`src/rtl/reaction_pkg.sv`:
```
// Shared types and constants for the multi-player reaction timer.
//   state_t     : round FSM states
//   status_t    : 3-bit per-player result code
//   LFSR_SEED   : power-on value of the delay LFSR
//   LFSR_TAPS   : feedback taps (x^16+x^14+x^13+x^11, right-shifting form)
//   lfsr_next() : one LFSR step
package reaction_pkg;

    typedef enum logic [1:0] {IDLE, ARMED, MEASURE, DONE} state_t;

    typedef logic [2:0] status_t;
    localparam status_t ST_NONE        = 3'd0;
    localparam status_t ST_OK          = 3'd1;
    localparam status_t ST_FALSE_START = 3'd2;
    localparam status_t ST_TOO_FAST    = 3'd3;
    localparam status_t ST_NO_RESPONSE = 3'd4;

    localparam logic [15:0] LFSR_SEED = 16'hACE1;
    // Bits 0,2,3,5 of a right-shifting register realise x^16+x^14+x^13+x^11.
    localparam logic [15:0] LFSR_TAPS = 16'h002D;

    // A non-zero state never maps to zero, so the sequence can't lock up.
    function automatic logic [15:0] lfsr_next(input logic [15:0] s);
        return {^(s & LFSR_TAPS), s[15:1]};
    endfunction

endpackage

```
`src/rtl/ms_tick_gen.sv`:
```
// Millisecond prescaler: pulses tick once every CLK_PER_MS cycles.
//   clock   in  system clock
//   reset   in  asynchronous active-low reset
//   restart in  synchronous restart; next tick comes CLK_PER_MS cycles later
//   tick    out 1-cycle pulse per millisecond
module ms_tick_gen #(
    parameter int CLK_PER_MS = 1000
) (
    input  logic clock,
    input  logic reset,
    input  logic restart,
    output logic tick
);
    localparam int CW = (CLK_PER_MS > 1) ? $clog2(CLK_PER_MS) : 1;
    localparam logic [CW-1:0] LAST = CW'(CLK_PER_MS - 1);

    logic [CW-1:0] cnt;

    always_ff @(posedge clock or negedge reset) begin
        if (!reset)                        cnt <= '0;
        else if (restart || cnt == LAST)   cnt <= '0;
        else                               cnt <= cnt + CW'(1);
    end

    // A restart cycle never ticks, so the first ms after restart is full length.
    assign tick = !restart && (cnt == LAST);

endmodule

```
`src/rtl/multi_reaction_timer.sv`:
```
// N-player reaction-time tester.
// A start rising edge (from IDLE/DONE) arms a round: after a pseudo-random
// delay the stimulus rises and each player's first react is timed in ms.
// Reacting early is a false start; a time below MIN_REACT is too fast; no
// react within TIMEOUT ms is no-response. The fastest OK player wins.
//   clock, reset  : system clock, asynchronous active-low reset
//   start         : debounced level, rising edge arms a round
//   react         : debounced per-player level
//   stimulus      : high while measuring
//   busy          : high while armed or measuring
//   done          : 1-cycle pulse when results become final
//   t_react       : per-player time (ms), player i at [i*TIME_W +: TIME_W]
//   status        : per-player 3-bit status code
//   winner        : index of fastest OK player (lowest index on ties)
//   winner_valid  : high in DONE when at least one player is OK
// Build option BEST_TIME_EN adds best_time: per-player minimum OK time across
// rounds, all-ones after reset, updated when a round completes.
module multi_reaction_timer
    import reaction_pkg::*;
#(
    parameter int N_PLAYERS  = 4,
    parameter int CLK_PER_MS = 1000,
    parameter int TIME_W     = 14,
    parameter int MIN_DELAY  = 1000,
    parameter int RAND_W     = 11,
    parameter int MIN_REACT  = 64,
    parameter int TIMEOUT    = 10000
) (
    input  logic                                                clock,
    input  logic                                                reset,
    input  logic                                                start,
    input  logic [N_PLAYERS-1:0]                                react,
    output logic                                                stimulus,
    output logic                                                busy,
    output logic                                                done,
    output logic [N_PLAYERS*TIME_W-1:0]                         t_react,
    output logic [N_PLAYERS*3-1:0]                              status,
    output logic [((N_PLAYERS > 1) ? $clog2(N_PLAYERS) : 1)-1:0] winner,
    output logic                                                winner_valid
`ifdef BEST_TIME_EN
    ,
    output logic [N_PLAYERS*TIME_W-1:0]                         best_time
`endif
);
    localparam int WIN_W   = (N_PLAYERS > 1) ? $clog2(N_PLAYERS) : 1;
    localparam int DLY_MAX = MIN_DELAY + (1 << RAND_W) - 1;
    // The ms counter must hold both the longest delay and TIMEOUT.
    localparam int CNT_W   = ($clog2(DLY_MAX + 1) > TIME_W) ? $clog2(DLY_MAX + 1) : TIME_W;
    localparam logic [CNT_W-1:0]  TIMEOUT_C   = CNT_W'(TIMEOUT);
    localparam logic [TIME_W-1:0] MIN_REACT_C = TIME_W'(MIN_REACT);

    state_t                             state, state_nxt;
    logic [15:0]                        lfsr;
    logic                               start_q, accept, restart, tick, done_q;
    logic [CNT_W-1:0]                   ms_cnt, delay;
    logic [N_PLAYERS-1:0][TIME_W-1:0]   t_q, t_nxt;
    status_t [N_PLAYERS-1:0]            st_q, st_nxt;
    logic [N_PLAYERS-1:0]               res_nxt;
    logic [WIN_W-1:0]                   win_idx;
    logic                               win_ok;
    logic [TIME_W-1:0]                  win_t;

    // Start is only honoured from IDLE/DONE; it takes priority over react.
    assign accept  = start && !start_q && (state == IDLE || state == DONE);
    assign restart = (state_nxt != state);

    ms_tick_gen #(.CLK_PER_MS(CLK_PER_MS)) u_tick (
        .clock   (clock),
        .reset   (reset),
        .restart (restart),
        .tick    (tick)
    );

    // Per-player result latches. A player with a non-NONE status is resolved
    // and ignores further reacts until the next round clears it.
    always_comb begin
        st_nxt = st_q;
        t_nxt  = t_q;
        for (int i = 0; i < N_PLAYERS; i++) begin
            case (state)
                IDLE, DONE: begin
                    if (accept) begin
                        st_nxt[i] = ST_NONE;
                        t_nxt[i]  = '0;
                    end
                end
                ARMED: begin
                    if (react[i]) st_nxt[i] = ST_FALSE_START;
                end
                MEASURE: begin
                    if (st_q[i] == ST_NONE) begin
                        // A react in the timeout cycle still counts as a latch.
                        if (react[i]) begin
                            t_nxt[i]  = ms_cnt[TIME_W-1:0];
                            st_nxt[i] = (ms_cnt[TIME_W-1:0] >= MIN_REACT_C) ? ST_OK : ST_TOO_FAST;
                        end else if (ms_cnt == TIMEOUT_C) begin
                            t_nxt[i]  = TIME_W'(TIMEOUT);
                            st_nxt[i] = ST_NO_RESPONSE;
                        end
                    end
                end
                default: ;
            endcase
            res_nxt[i] = (st_nxt[i] != ST_NONE);
        end
    end

    // FSM: state register
    always_ff @(posedge clock or negedge reset) begin
        if (!reset) state <= IDLE;
        else        state <= state_nxt;
    end

    // FSM: next state. Timeout marks every open player, so "all resolved"
    // covers both normal completion and timeout out of MEASURE.
    always_comb begin
        state_nxt = state;
        case (state)
            IDLE, DONE: if (accept) state_nxt = ARMED;
            ARMED: begin
                if (&res_nxt)             state_nxt = DONE;
                else if (ms_cnt >= delay) state_nxt = MEASURE;
            end
            MEASURE: if (&res_nxt) state_nxt = DONE;
            default: state_nxt = IDLE;
        endcase
    end

    // Fastest OK player; strict compare keeps the lowest index on ties.
    always_comb begin
        win_idx = '0;
        win_ok  = 1'b0;
        win_t   = '0;
        for (int i = 0; i < N_PLAYERS; i++) begin
            if (st_q[i] == ST_OK && (!win_ok || t_q[i] < win_t)) begin
                win_ok  = 1'b1;
                win_t   = t_q[i];
                win_idx = WIN_W'(i);
            end
        end
    end

    // FSM: outputs
    always_comb begin
        stimulus     = (state == MEASURE);
        busy         = (state == ARMED) || (state == MEASURE);
        done         = done_q;
        winner       = (state == DONE) ? win_idx : '0;
        winner_valid = (state == DONE) && win_ok;
    end

    always_ff @(posedge clock or negedge reset) begin
        if (!reset) begin
            lfsr    <= LFSR_SEED;
            start_q <= 1'b0;
            ms_cnt  <= '0;
            delay   <= '0;
            t_q     <= '0;
            st_q    <= '0;
            done_q  <= 1'b0;
        end else begin
            lfsr    <= lfsr_next(lfsr);
            start_q <= start;
            t_q     <= t_nxt;
            st_q    <= st_nxt;
            done_q  <= (state_nxt == DONE) && (state != DONE);
            if (accept) delay <= CNT_W'(MIN_DELAY) + CNT_W'(lfsr[RAND_W-1:0]);
            // Cleared on every state change; saturates instead of wrapping.
            if (restart)                    ms_cnt <= '0;
            else if (tick && ms_cnt != '1)  ms_cnt <= ms_cnt + CNT_W'(1);
        end
    end

    assign t_react = t_q;
    assign status  = st_q;

`ifdef BEST_TIME_EN
    logic [N_PLAYERS-1:0][TIME_W-1:0] best_q;

    always_ff @(posedge clock or negedge reset) begin
        if (!reset) begin
            best_q <= '1;
        end else if (state_nxt == DONE && state != DONE) begin
            for (int i = 0; i < N_PLAYERS; i++)
                if (st_nxt[i] == ST_OK && t_nxt[i] < best_q[i]) best_q[i] <= t_nxt[i];
        end
    end

    assign best_time = best_q;
`endif

endmodule
```
`config.mk`:
```
export PLATFORM = ihp-sg13g2
export DESIGN_NAME = multi_reaction_timer
export DESIGN_NICKNAME = d
export VERILOG_FILES = /design/src/rtl/reaction_pkg.sv /design/src/rtl/ms_tick_gen.sv /design/src/rtl/multi_reaction_timer.sv
export SDC_FILE = /design/constraint.sdc
export NUM_CORES = 1
export LEC_CHECK = 0
export BUFFER_PORTS_ARGS = -buffer_cell sg13g2_buf_2
export CAP_MARGIN = 20
export CORE_MARGIN = 25
export CORE_UTILIZATION = 33
export CTS_CLUSTER_DIAMETER = 80
export DETAILED_ROUTE_END_ITERATION = 12
export GPL_TIMING_DRIVEN = 0
export PLACE_DENSITY = 0.49
export RECOVER_POWER = 100
export SLEW_MARGIN = 20
export SYNTH_ARGS = -nofsm -noshare
export SYNTH_HDL_FRONTEND = slang
export SYNTH_SLANG_ARGS = --single-unit
```
`constraint.sdc`:
```
create_clock -name clock -period 2.8 [get_ports clock]
set_clock_uncertainty 0.2 [all_clocks]
set_input_delay 0.14 -clock clock [delete_from_list [all_inputs] [get_ports clock]]
set_output_delay 0.14 -clock clock [all_outputs]
set_load 0.03 [all_outputs]
```
==> results of run 1 <==
cells in the mapped netlist (all sizes together), types with 6 or more instances:
| cell type | number |
|---|---|
| nor2b | 12 |
| nand3 | 62 |
| nor3 | 15 |
| o21ai | 92 |
| buf | 66 |
| a221oi | 33 |
| a21o | 30 |
| dfrbpq | 124 |
| mux2 | 27 |
| nand2 | 60 |
| nor4 | 12 |
| nand3b | 7 |
| xor2 | 9 |
| xnor2 | 21 |
| nand2b | 24 |
| nor2 | 63 |
| and2 | 23 |
| inv | 78 |
| or3 | 6 |
| a21oi | 65 |
| a22oi | 22 |
| nand4 | 14 |
power by group through the flow:
stage               Clock, W  Combinational [W]  Sequential (W)
finish               0.00241            0.00219         0.00307
floorplan                  0            0.00121         0.00316
CTS                  0.00242            0.00214         0.00307
detailed placement         0            0.00202         0.00309
global placement           0            0.00193         0.00309
global route         0.00252            0.00239         0.00311
repair_timing:
item / 4_1_cts / 5_1_grt
setup buffers: 30 / 16
pin swaps: 38 / 27
endpoints found under the setup margin: 32 / 20
gates resized for setup: 52 / 17
endpoints found under the hold margin: 12 / 0
hold buffers: 6 / 0
layer usage:
| layer | vias up | global-route usage, % | part of all wire, % |
|---|---|---|---|
| Metal4 | 0 | 0.0619 | 3.2 |
| Metal5 | - | 0 | 0 |
| Metal1 | 3666 | - | - |
| Metal2 | 3374 | 18.6 | 50 |
| Metal3 | 161 | 13.2 | 47 |
final cells by class:
cell class                 count  share of cell area, %
clock buffer                  52                   9.04
buffer                        61                   3.92
inverter                      78                   2.51
clock inverter                 4                  0.129
multi-input combinational    609                   37.3
sequential                   124                   36.1
timing repair buffer         194                   11.0
per-stage QoR:
| step | std cells | total power [W] | cell area, um2 | hold slack, ns |
|---|---|---|---|---|
| floorplan | 877 | 0.00438 | 13500 | -0.0278 |
| global placement | 954 | 0.00503 | 14100 | -0.0148 |
| detailed placement | 1019 | 0.00510 | 14600 | -0.0129 |
| CTS | 1107 | 0.00764 | 16800 | 0.00784 |
| global route | 1122 | 0.00802 | 16900 | 0.0152 |
| finish | 1122 | 0.00767 | 16900 | 0.00657 |
worst max-delay path by stage:
stage                     cells after the start   startpoint         to
after floorplan                              24  t_react[10]  winner[0]
after global placement                       25    status[2]  winner[1]
after detailed placement                     29    status[2]  winner[0]
after CTS                                    26    status[2]  winner[0]
after global routing                         30    status[1]  winner[1]
final                                        29    status[1]  winner[1]
sequential cells by signal (all words and copies together) (netlist names):
name and flops:
u_tick.cnt 10, lfsr 16, ms_cnt 14, done 1
delay 12, state 2, t_react 56, start_q 1
status 12
cell families (layout without fill, tap and decap cells):
logic type,after synthesis,count (layout),synth area share (%)
buf+inv,144,389,8.38
flops,124,124,45.2
compound gates,242,242,18.9
simple gates,310,310,20.5
mux,27,27,3.65
xor+xnor,30,30,3.24
==> summary.md, run 1 <==
| Metric | Value |
|---|---|
| Status | finished, violations left |
| Violated checks | max-fanout violations, negative setup slack |
| RSZ-0062 raised after global routing | yes |
| Drt pass-1 iters | 5 |
| Hold EP | lfsr[2] |
| Clock latency on the worst-skew pair | 0.37 ns |
| CP arrival | about 3.9 ns |
| Number of max-cap violations | 0 |
| Antenna cells | 0 |
| NumNets Final | ~1100 |
| Initial antenna violation count | 0 |
| Vias in the first global route | 7390 |
| Root Buffer | buf_8 |
| Starting Density | about 34% |
| Worst Hold Class | register to register |
| Flop pwr share | 40.1% |
| Drt wl/cell | 33.1 um |
| Synthesis-to-layout area growth | 25.8% |
| Worst-path clk slew | around 0.020 ns |
| Distinct cells, synth | 37 |
| Synth Flop Type | dfrbpq_1 |
| Synth area leader | dfrbpq_1 |
| Die Width | 252 um |
| Reg area | 6100 um2 |
| FF-to-FF path depth | 20 |
| Count of input and output buffers | 77 |
| Commonest non-fill, non-tap cell in the layout | buf_1 |
| Most frequent cells in the layout | 170 x buf_1, 112 x dfrbpq_1, 92 x o21ai_1 |
| Top post-synthesis cells by area | dfrbpq_1 45%, o21ai_1 6.2%, a21oi_1 4.2% |
| Post-Syn Instances | 877 |
| Max Slew Vio Count | 0 |
| Io pins | 81 |
| Mapped cell area | approximately 13000 um2 |
| HPWL Detailed | 29200 um |
| Tapcell Cnt | 0 |
| Post-Route WL | about 37000 um |
| Pre-CTS WS | -1.66 ns |
| Psw | 0.00221 W |
| Die Y | 252 um |
| Clock power share | 31.4% |
| Pleak | 1510 nW |
| P_int | 0.00546 W |
| Final setup violation count | 2 |
| Clock sinks | 124 |
| Final global-route overflow total | 0 |
| Layout fillers | ~2500 |
| Post-route ant nets | 0 |
| DRT iter0 DRCs | 452 |
| Vias | 7201 |
| Total number of H-tree levels | 5 |
| Ys Warns | 1 |
| Worst-case clock buffer depth | 3 |
| Largest net degree at the start of global routing | 17 |
| Flop-to-flop setup slack | ~0.07 ns |
| Least-Margin Pin Slew | 0.296 ns |
| Fmax | 0.238 GHz |
| Drt drc | 0 |
| Area of the multi-input gates | 6290 um2 |
| Worst Setup End Kind | output port |
| Final worst-path cycle share | 150% |
| First-pass GRT wire length | 55300 um |
| Maximum VDD drop | 6.21 mV |
| Core Box Area | 39500 um2 |
| Setup ws final | -1.39 ns |
| TritonCTS clock tree | done |
| Worst R2R End | u_tick.cnt[9] |
| Routed Metal2 length | 18600 um |
| Net Count, Synth | 884 |
| Setup_tns | -2.77 ns |
| Hold Startpoint | lfsr[3] |
| Via/cell ratio | 6.42 |
| DIE AREA | between 60000 and 70000 um2 |
| Synth Area per Inst | 15.3 um2 |
| CP max-delay cell | a221oi_1 |
| CP max stage delay | 0.22 ns |
| Crit path buf inv count | 11 |
| Switching part of the total | between 20% and 30% |
| Layout cell share with drive strength beyond 1 | 14.9% |
| Tmin final | 4.19 ns |
| Worst-path fanout max | 8 |
| Worst Setup Path Type | register to output port |
| Most repeated library cell on the critical path | buf_8 |
| Post-layout util | 42.7% |
| Delay-heaviest family, CP | compound AO/OA/AOI/OAI gates |
| Hold path cells | 0 |
| Yosys top cell area share | 45.2% |
| Max-fanout violation count | 1 |
| Routed Metal4 length | 1170 um |
| Total Metal3 wirelength after detailed routing | 17400 um |
| Site Rows | 52 |
| Final Hold Vio Count | 0 |
| CTS Buf Count | 49 |
| Nature of the critical path startpoint | register |
| FF+latch count, synth | 124 |
| Post-synthesis sequential area ratio | 45.2% |
| Gr usage total | 7.84% |
| R2r startpoint | state[0] |
| WP data required | 2.46 ns |
| GP Congestion | 0.485 |
| Gate power share | 28.5% |
| Power density cells | roughly 450 nW/um2 |
| Slew margin rel. | between 80 and 90% |
No activity file was read; power rests on OpenSTA's default activity.
==> inputs of run 2 (changes only) <==
--- a/config.mk
+++ b/config.mk
@@ -13,8 +13,8 @@
 export DETAILED_ROUTE_END_ITERATION = 12
 export GPL_TIMING_DRIVEN = 0
 export PLACE_DENSITY = 0.49
-export RECOVER_POWER = 100
-export SLEW_MARGIN = 20
+export RECOVER_POWER = 50
+export SLEW_MARGIN = 5
 export SYNTH_ARGS = -nofsm -noshare
 export SYNTH_HDL_FRONTEND = slang
 export SYNTH_SLANG_ARGS = --single-unit
==> run 2 against run 1 <==
Against the previous run: the flow still finishes with violations (max-fanout violations, negative setup slack); worst hold slack about the same; largest power group unchanged; total power about the same; wire length increased by 0.13%; flip-flop and latch count unchanged; via count decreased by 0.15%; critical endpoint unchanged; clock power about the same; sequential power about the same; sequential share of layout area decreased by 0.054 points.
==> summary.md, run 2 (same netlist as run 1, synthesis figures left out) <==
| Metric | Value |
|---|---|
| Drt wl/cell | 33.2 um (+0.13%) |
| Drt pass-1 iters | 8 (+3) |
| Vias | 7190 (-0.15%) |
| Total number of H-tree levels | 5 (unchanged) |
| Setup ws final | -1.39 ns (+0.00444 ns) |
| WP data required | 2.46 ns (about the same) |
| Hold slack | 0.00657 ns (-0.000000560 ns) |
| Number of max-cap violations | 0 (unchanged) |
| Drt drc | 0 (unchanged) |
| Final global-route overflow total | 0 (unchanged) |
| CTS Buf Count | 49 (unchanged) |
| Slew margin rel. | 88.0% (-0.15 points) |
| Pleak | 1510 nW (about the same) |
| Most repeated library cell on the critical path | buf_8 |
| Max-fanout violation count | 1 (unchanged) |
| CP max-delay cell | a221oi_1 |
| Via/cell ratio | 6.41 (-0.15%) |
| Synthesis-to-layout area growth | 26.0% |
| Die Y | 252 um (unchanged) |
| Commonest non-fill, non-tap cell in the layout | buf_1 |
| Final Hold Vio Count | 0 (unchanged) |
| Violated checks | max-fanout violations, negative setup slack |
| GP Congestion | 0.485 (unchanged) |
| Total Metal3 wirelength after detailed routing | 17400 um (+0.28%) |
| NumNets Final | 1124 (unchanged) |
| Layout cell share with drive strength beyond 1 | 16.1% (+1.2 points) |
| Final worst-path cycle share | 150% (-0.16 points) |
| Setup_tns | -2.77 ns (+0.00886 ns) |
| Routed Metal4 length | 1050 um (-11%) |
| Gr usage total | 7.84% (unchanged) |
| Die Width | 252 um (unchanged) |
| CP max stage delay | 0.22 ns (about the same) |
| Tmin final | 4.19 ns (-0.00444 ns) |
| Antenna cells | 0 (unchanged) |
| Starting Density | 34.0% (unchanged) |
| Least-Margin Pin Slew | 0.300 ns (+0.00386 ns) |
| Tapcell Cnt | 0 (unchanged) |
| Root Buffer | buf_8 |
| Vias in the first global route | 7390 (unchanged) |
| Site Rows | 52 (unchanged) |
| DIE AREA | 63400 um2 (unchanged) |
| Initial antenna violation count | 0 (unchanged) |
| DRT iter0 DRCs | 453 (+0.22%) |
| Status | finished, violations left |
| Post-route ant nets | 0 (unchanged) |
| Clock sinks | 124 (unchanged) |
| Layout fillers | 2483 (-0.24%) |
| Routed Metal2 length | 18700 um (+0.66%) |
| RSZ-0062 raised after global routing | yes |
| TritonCTS clock tree | done |
| Max Slew Vio Count | 0 (unchanged) |
| Worst Setup Path Type | register to output port |
| Post-Route WL | 37200 um (+0.13%) |
| Worst Hold Class | register to register |
| Worst-path clk slew | 0.02 ns (about the same) |
| Most frequent cells in the layout | 156 x buf_1, 112 x dfrbpq_1, 92 x o21ai_1 |
| Fmax | 0.239 GHz (+0.11%) |
| Power density cells | 454 nW/um2 (-0.10%) |
| Worst-path fanout max | 8 (unchanged) |
| Worst Setup End Kind | output port |
| CP arrival | 3.85 ns (about the same) |
| HPWL Detailed | 29200 um (unchanged) |
| Worst-case clock buffer depth | 3 (unchanged) |
| Clock latency on the worst-skew pair | 0.37 ns (about the same) |
| Io pins | 81 (unchanged) |
| Nature of the critical path startpoint | register |
| Core Box Area | 39500 um2 (unchanged) |
| First-pass GRT wire length | 55300 um (unchanged) |
| Largest net degree at the start of global routing | 17 (unchanged) |
| Count of input and output buffers | 77 (unchanged) |
| Number of flip-flops in the largest register | 56 (unchanged) |
| Final setup violation count | 2 (unchanged) |
| Maximum VDD drop | 6.19 mV (-0.32%) |
-- run 2: cell types whose count changed in the layout (fill, tap and decap cells not counted) --
cell	before	now
buf_1	170	156
buf_2	51	65
-- run 2: area by class of cell --
cell class,instances,area [um2],area share (%)
plain buffers,61,662,3.92
repair buffers,194,1890,11.2
inverters,78,425,2.51
clock buffers,52,1530,9.02
flip-flops and latches,124,6100,36.0
multi-input cells,609,6290,37.2
clock inverters,4,21.8,0.129
-- run 2: report_power, final --
group          internal [W]  switching [W]  total, W
Sequential          0.00282       0.000248   0.00307
Clock               0.00171       0.000698   0.00241
Combinational      0.000929        0.00126   0.00219
Total               0.00546        0.00221   0.00767
-- run 2: worst paths after layout --
| kind | from | to | slack [ns] | cells after the start |
|---|---|---|---|---|
| hold / removal | lfsr[3] | lfsr[2] | 0.007 | 0 |
| hold reg to reg | lfsr[3] | lfsr[2] | 0.007 | 0 |
| min in group asynchronous | reset | t_react[51] | 0.17 | 3 |
| setup reg to reg | ms_cnt[12] | u_tick.cnt[9] | 0.07 | 18 |
| setup / recovery | status[1] | winner[1] | -1.39 | 29 |
| max in group asynchronous | reset | delay[6] | 1.37 | 6 |
-- run 2: stage by stage --
step	utilization, %	worst slack (ns)	area (um2)	cells	power (W)
4_1_cts	42.5	-1.36	16800	1107	0.00764
6_report	42.8	-1.39	16900	1122	0.00767
2_1_floorplan	-	-0.406	13500	877	0.00438
5_1_grt	42.8	-1.68	16900	1122	0.00803
3_5_place_dp	37.0	-1.66	14600	1019	0.00510
3_3_place_gp	35.8	-0.953	14100	954	0.00503
-- run 2: worst max-delay path: cells and delay by family (launching register included) --
| kind | cells | cell delay, ns |
|---|---|---|
| AOI/OAI and AO/OA | 9 | 1.19 |
| and+or+nand+nor | 9 | 1.18 |
| buffers and inverters | 11 | 0.93 |
| DFF | 1 | 0.18 |
-- run 2: layer usage --
layer | share of wire [%] | vias up | global-route usage, %
Metal1 | - | 3663 | -
Metal2 | 50 | 3364 | 18.6
Metal3 | 47 | 163 | 13.2
Metal4 | 2.8 | 0 | 0.0619
Metal5 | 0 | - | 0
-- run 2: timing repair --
action	4_1_cts	5_1_grt
endpoints found under the hold margin	12	0
gates resized for setup	52	17
endpoints found under the setup margin	32	20
pin swaps	38	27
cloned	0	0
setup buffers	30	16
hold buffers	6	0
==> inputs of run 3 (changes only) <==
--- a/config.mk
+++ b/config.mk
@@ -12,8 +12,8 @@
 export CTS_CLUSTER_DIAMETER = 80
 export DETAILED_ROUTE_END_ITERATION = 12
 export GPL_TIMING_DRIVEN = 0
+export HOLD_SLACK_MARGIN = 0.02
 export PLACE_DENSITY = 0.49
-export RECOVER_POWER = 50
 export SLEW_MARGIN = 5
 export SYNTH_ARGS = -nofsm -noshare
 export SYNTH_HDL_FRONTEND = slang
==> run 3 against run 2 <==
Against the previous run: the run still ends with max-fanout violations, negative setup slack unresolved; utilization increased by 0.17 points; wire length increased by 0.28%; flip-flop and latch count unchanged; register-to-register slack about the same; final area increased by 0.40%; critical endpoint unchanged; largest cell class unchanged; largest power group unchanged; highest routed layer unchanged.
==> summary.md, run 3 (same netlist as run 1, synthesis figures left out) <==
| Metric | Value |
|---|---|
| Status | finished, violations left |
| Violated checks | max-fanout violations, negative setup slack |
| Final setup violation count | 2 (unchanged) |
| DRT iter0 DRCs | 436 (-3.8%) |
| Final Hold Vio Count | 0 (unchanged) |
| Synthesis-to-layout area growth | 26.5% |
| Pleak | 1510 nW (about the same) |
| Die Y | 252 um (unchanged) |
| Metal4 GRT Util | 0.0619% (unchanged) |
| Total Metal3 wirelength after detailed routing | 17500 um (about the same) |
| Clock sinks | 124 (unchanged) |
| Die Width | 252 um (unchanged) |
| GP Congestion | 0.485 (unchanged) |
| Vias | 7221 (+0.43%) |
| Maximum VDD drop | 6.21 mV (+0.36%) |
| Routed Metal2 length | 18900 um (+0.89%) |
| Metal2 Track Usage GR | 18.6% (unchanged) |
| Final global-route overflow total | 0 (unchanged) |
| Crit path buf inv count | 11 (unchanged) |
| Pre-CTS WS | -1.66 ns (unchanged) |
| Least-Margin Pin Slew | 0.288 ns (-0.0116 ns) |
| Largest net degree at the start of global routing | 17 (unchanged) |
| Post-layout util | 43.0% (+0.17 points) |
| Power density cells | 453 nW/um2 (-0.22%) |
| Setup ws final | -1.39 ns (+0.00204 ns) |
| Metal3 usage | 13.2% (unchanged) |
| P_int | 0.00547 W (+0.20%) |
| First-pass GRT wire length | 55300 um (unchanged) |
| Most frequent cells in the layout | 128 x buf_1, 112 x dfrbpq_1, 93 x buf_2 |
| Drt wl/cell | 33.2 um (+0.19%) |
| Drt pass-1 iters | 5 (-3) |
| Psw | 0.00221 W (+0.14%) |
| Worst-path fanout max | 8 (unchanged) |
| Nature of the critical path startpoint | register |
| Gate power share | 28.7% (about the same) |
| DIE AREA | 63400 um2 (unchanged) |
| NumNets Final | 1125 (+0.089%) |
| CTS Buf Count | 49 (unchanged) |
| Switching part of the total | 28.8% (about the same) |
| Flop-to-flop setup slack | 0.07 ns (about the same) |
| Root Buffer | buf_8 |
| Flop pwr share | 39.9% (-0.2 points) |
| Site Rows | 52 (unchanged) |
| Most repeated library cell on the critical path | buf_8 |
| Hold slack | 0.0194 ns (+0.0128 ns) |
| Routed Metal4 length | 970 um (-7.4%) |
| Count of input and output buffers | 77 (unchanged) |
| Via/cell ratio | 6.43 (+0.34%) |
| Commonest non-fill, non-tap cell in the layout | buf_1 |
| Post-route ant nets | 0 (unchanged) |
| Worst-case clock buffer depth | 3 (unchanged) |
| CP arrival | 3.85 ns (about the same) |
| GRT busiest layer | Metal2 |
| Number of flip-flops in the largest register | 56 (unchanged) |
| HPWL Detailed | 29200 um (unchanged) |
| Vias in the first global route | 7390 (unchanged) |
| Worst Setup End Kind | output port |
| Tapcell Cnt | 0 (unchanged) |
| CP max-delay cell | a221oi_1 |
| Final worst-path cycle share | 150% (about the same) |
| WP data required | 2.46 ns (about the same) |
| CP max stage delay | 0.22 ns (about the same) |
| Worst-path clk slew | 0.02 ns (about the same) |
| Io pins | 81 (unchanged) |
| Number of max-cap violations | 0 (unchanged) |
| TritonCTS clock tree | done |
| Tmin final | 4.19 ns (-0.00204 ns) |
| Delay-heaviest family, CP | compound AO/OA/AOI/OAI gates |
| Max Slew Vio Count | 0 (unchanged) |
| RSZ-0062 raised after global routing | yes |
| Total number of H-tree levels | 5 (unchanged) |
| Max-fanout violation count | 1 (unchanged) |
| Drt drc | 0 (unchanged) |
| Worst Hold Class | register to register |
| Fmax | 0.239 GHz (about the same) |
| Layout cell share with drive strength beyond 1 | 18.6% (+2.5 points) |
| Gr usage total | 7.84% (unchanged) |
| Post-Route WL | 37300 um (+0.28%) |
| Starting Density | 34.0% (unchanged) |
| Slew margin rel. | 88.5% (+0.46 points) |
| Initial antenna violation count | 0 (unchanged) |
| Clock latency on the worst-skew pair | 0.37 ns (about the same) |
| Clock power share | 31.4% (about the same) |
| Antenna cells | 0 (unchanged) |
| Worst Setup Path Type | register to output port |
| Core Box Area | 39500 um2 (unchanged) |
| Setup_tns | -2.76 ns (+0.00408 ns) |
[run 3: changes by cell type in the layout (fill, tap and decap cells not counted)]
cell	before	now
buf_2	65	93
dlygate4sd3_1	6	7
buf_1	156	128
[run 3: repair_timing]
item                       4_1_cts  5_1_grt
setup buffers                   30       16
cloned                           0        0
pin swaps                       38       27
hold buffers                     7        0
setup endpoints to repair       32       20
resized for setup               52       17
hold endpoints to repair        14        0
[run 3: power groups by stage]
| stage | clock [W] | sequential [W] | combinational, W |
|---|---|---|---|
| after floorplan | 0 | 0.00316 | 0.00121 |
| after global placement | 0 | 0.00309 | 0.00193 |
| after detailed placement | 0 | 0.00309 | 0.00202 |
| after CTS | 0.00242 | 0.00307 | 0.00214 |
| after global routing | 0.00252 | 0.00311 | 0.00240 |
| final | 0.00241 | 0.00307 | 0.00220 |
[run 3: final timing paths]
check,start,endpoint,depth (start not counted)
hold / removal,lfsr[9],lfsr[8],0
min in group asynchronous,reset,t_react[51],3
setup reg to reg,ms_cnt[12],u_tick.cnt[9],18
max in group asynchronous,reset,delay[6],6
setup / recovery,status[1],winner[1],29
hold reg to reg,lfsr[9],lfsr[8],0
[run 3: metrics by stage]
| step | cell area [um2] | cells | total power [W] |
|---|---|---|---|
| detailed placement | 14600 | 1019 | 0.00510 |
| CTS | 16800 | 1108 | 0.00764 |
| floorplan | 13500 | 877 | 0.00438 |
| finish | 17000 | 1123 | 0.00768 |
| global placement | 14100 | 954 | 0.00503 |
| global route | 17000 | 1123 | 0.00804 |
[run 3: worst reg2reg max path, stage delays in order, from the launching register on]
cell and delay, ns:
dfrbpq_1 0.16, buf_1 0.11, buf_1 0.23, nor4_1 0.16
nand3_1 0.14, nor4_2 0.15, buf_8 0.13, a21oi_1 0.06
o21ai_1 0.11, and2_1 0.12, nor3_1 0.06, or4_1 0.20
buf_1 0.13, a21oi_1 0.09, buf_1 0.12, buf_4 0.14
nand2b_1 0.08, buf_1 0.16, nor2_1 0.07
[run 3: layout make-up]
cell class / instances / area [um2]
plain buffers: 61 / 662
inverters: 78 / 425
multi-input cells: 609 / 6290
flip-flops and latches: 124 / 6100
clock inverters: 4 / 21.8
fillers: 2474 / 22600
clock buffers: 52 / 1530
repair buffers: 195 / 1960
[run 3: routing by layer]
layer / part of all wire [%] / vias to the layer above
Metal2: 51 / 3397
Metal5: 0 / -
Metal4: 2.6 / 0
Metal3: 47 / 157
Metal1: - / 3667
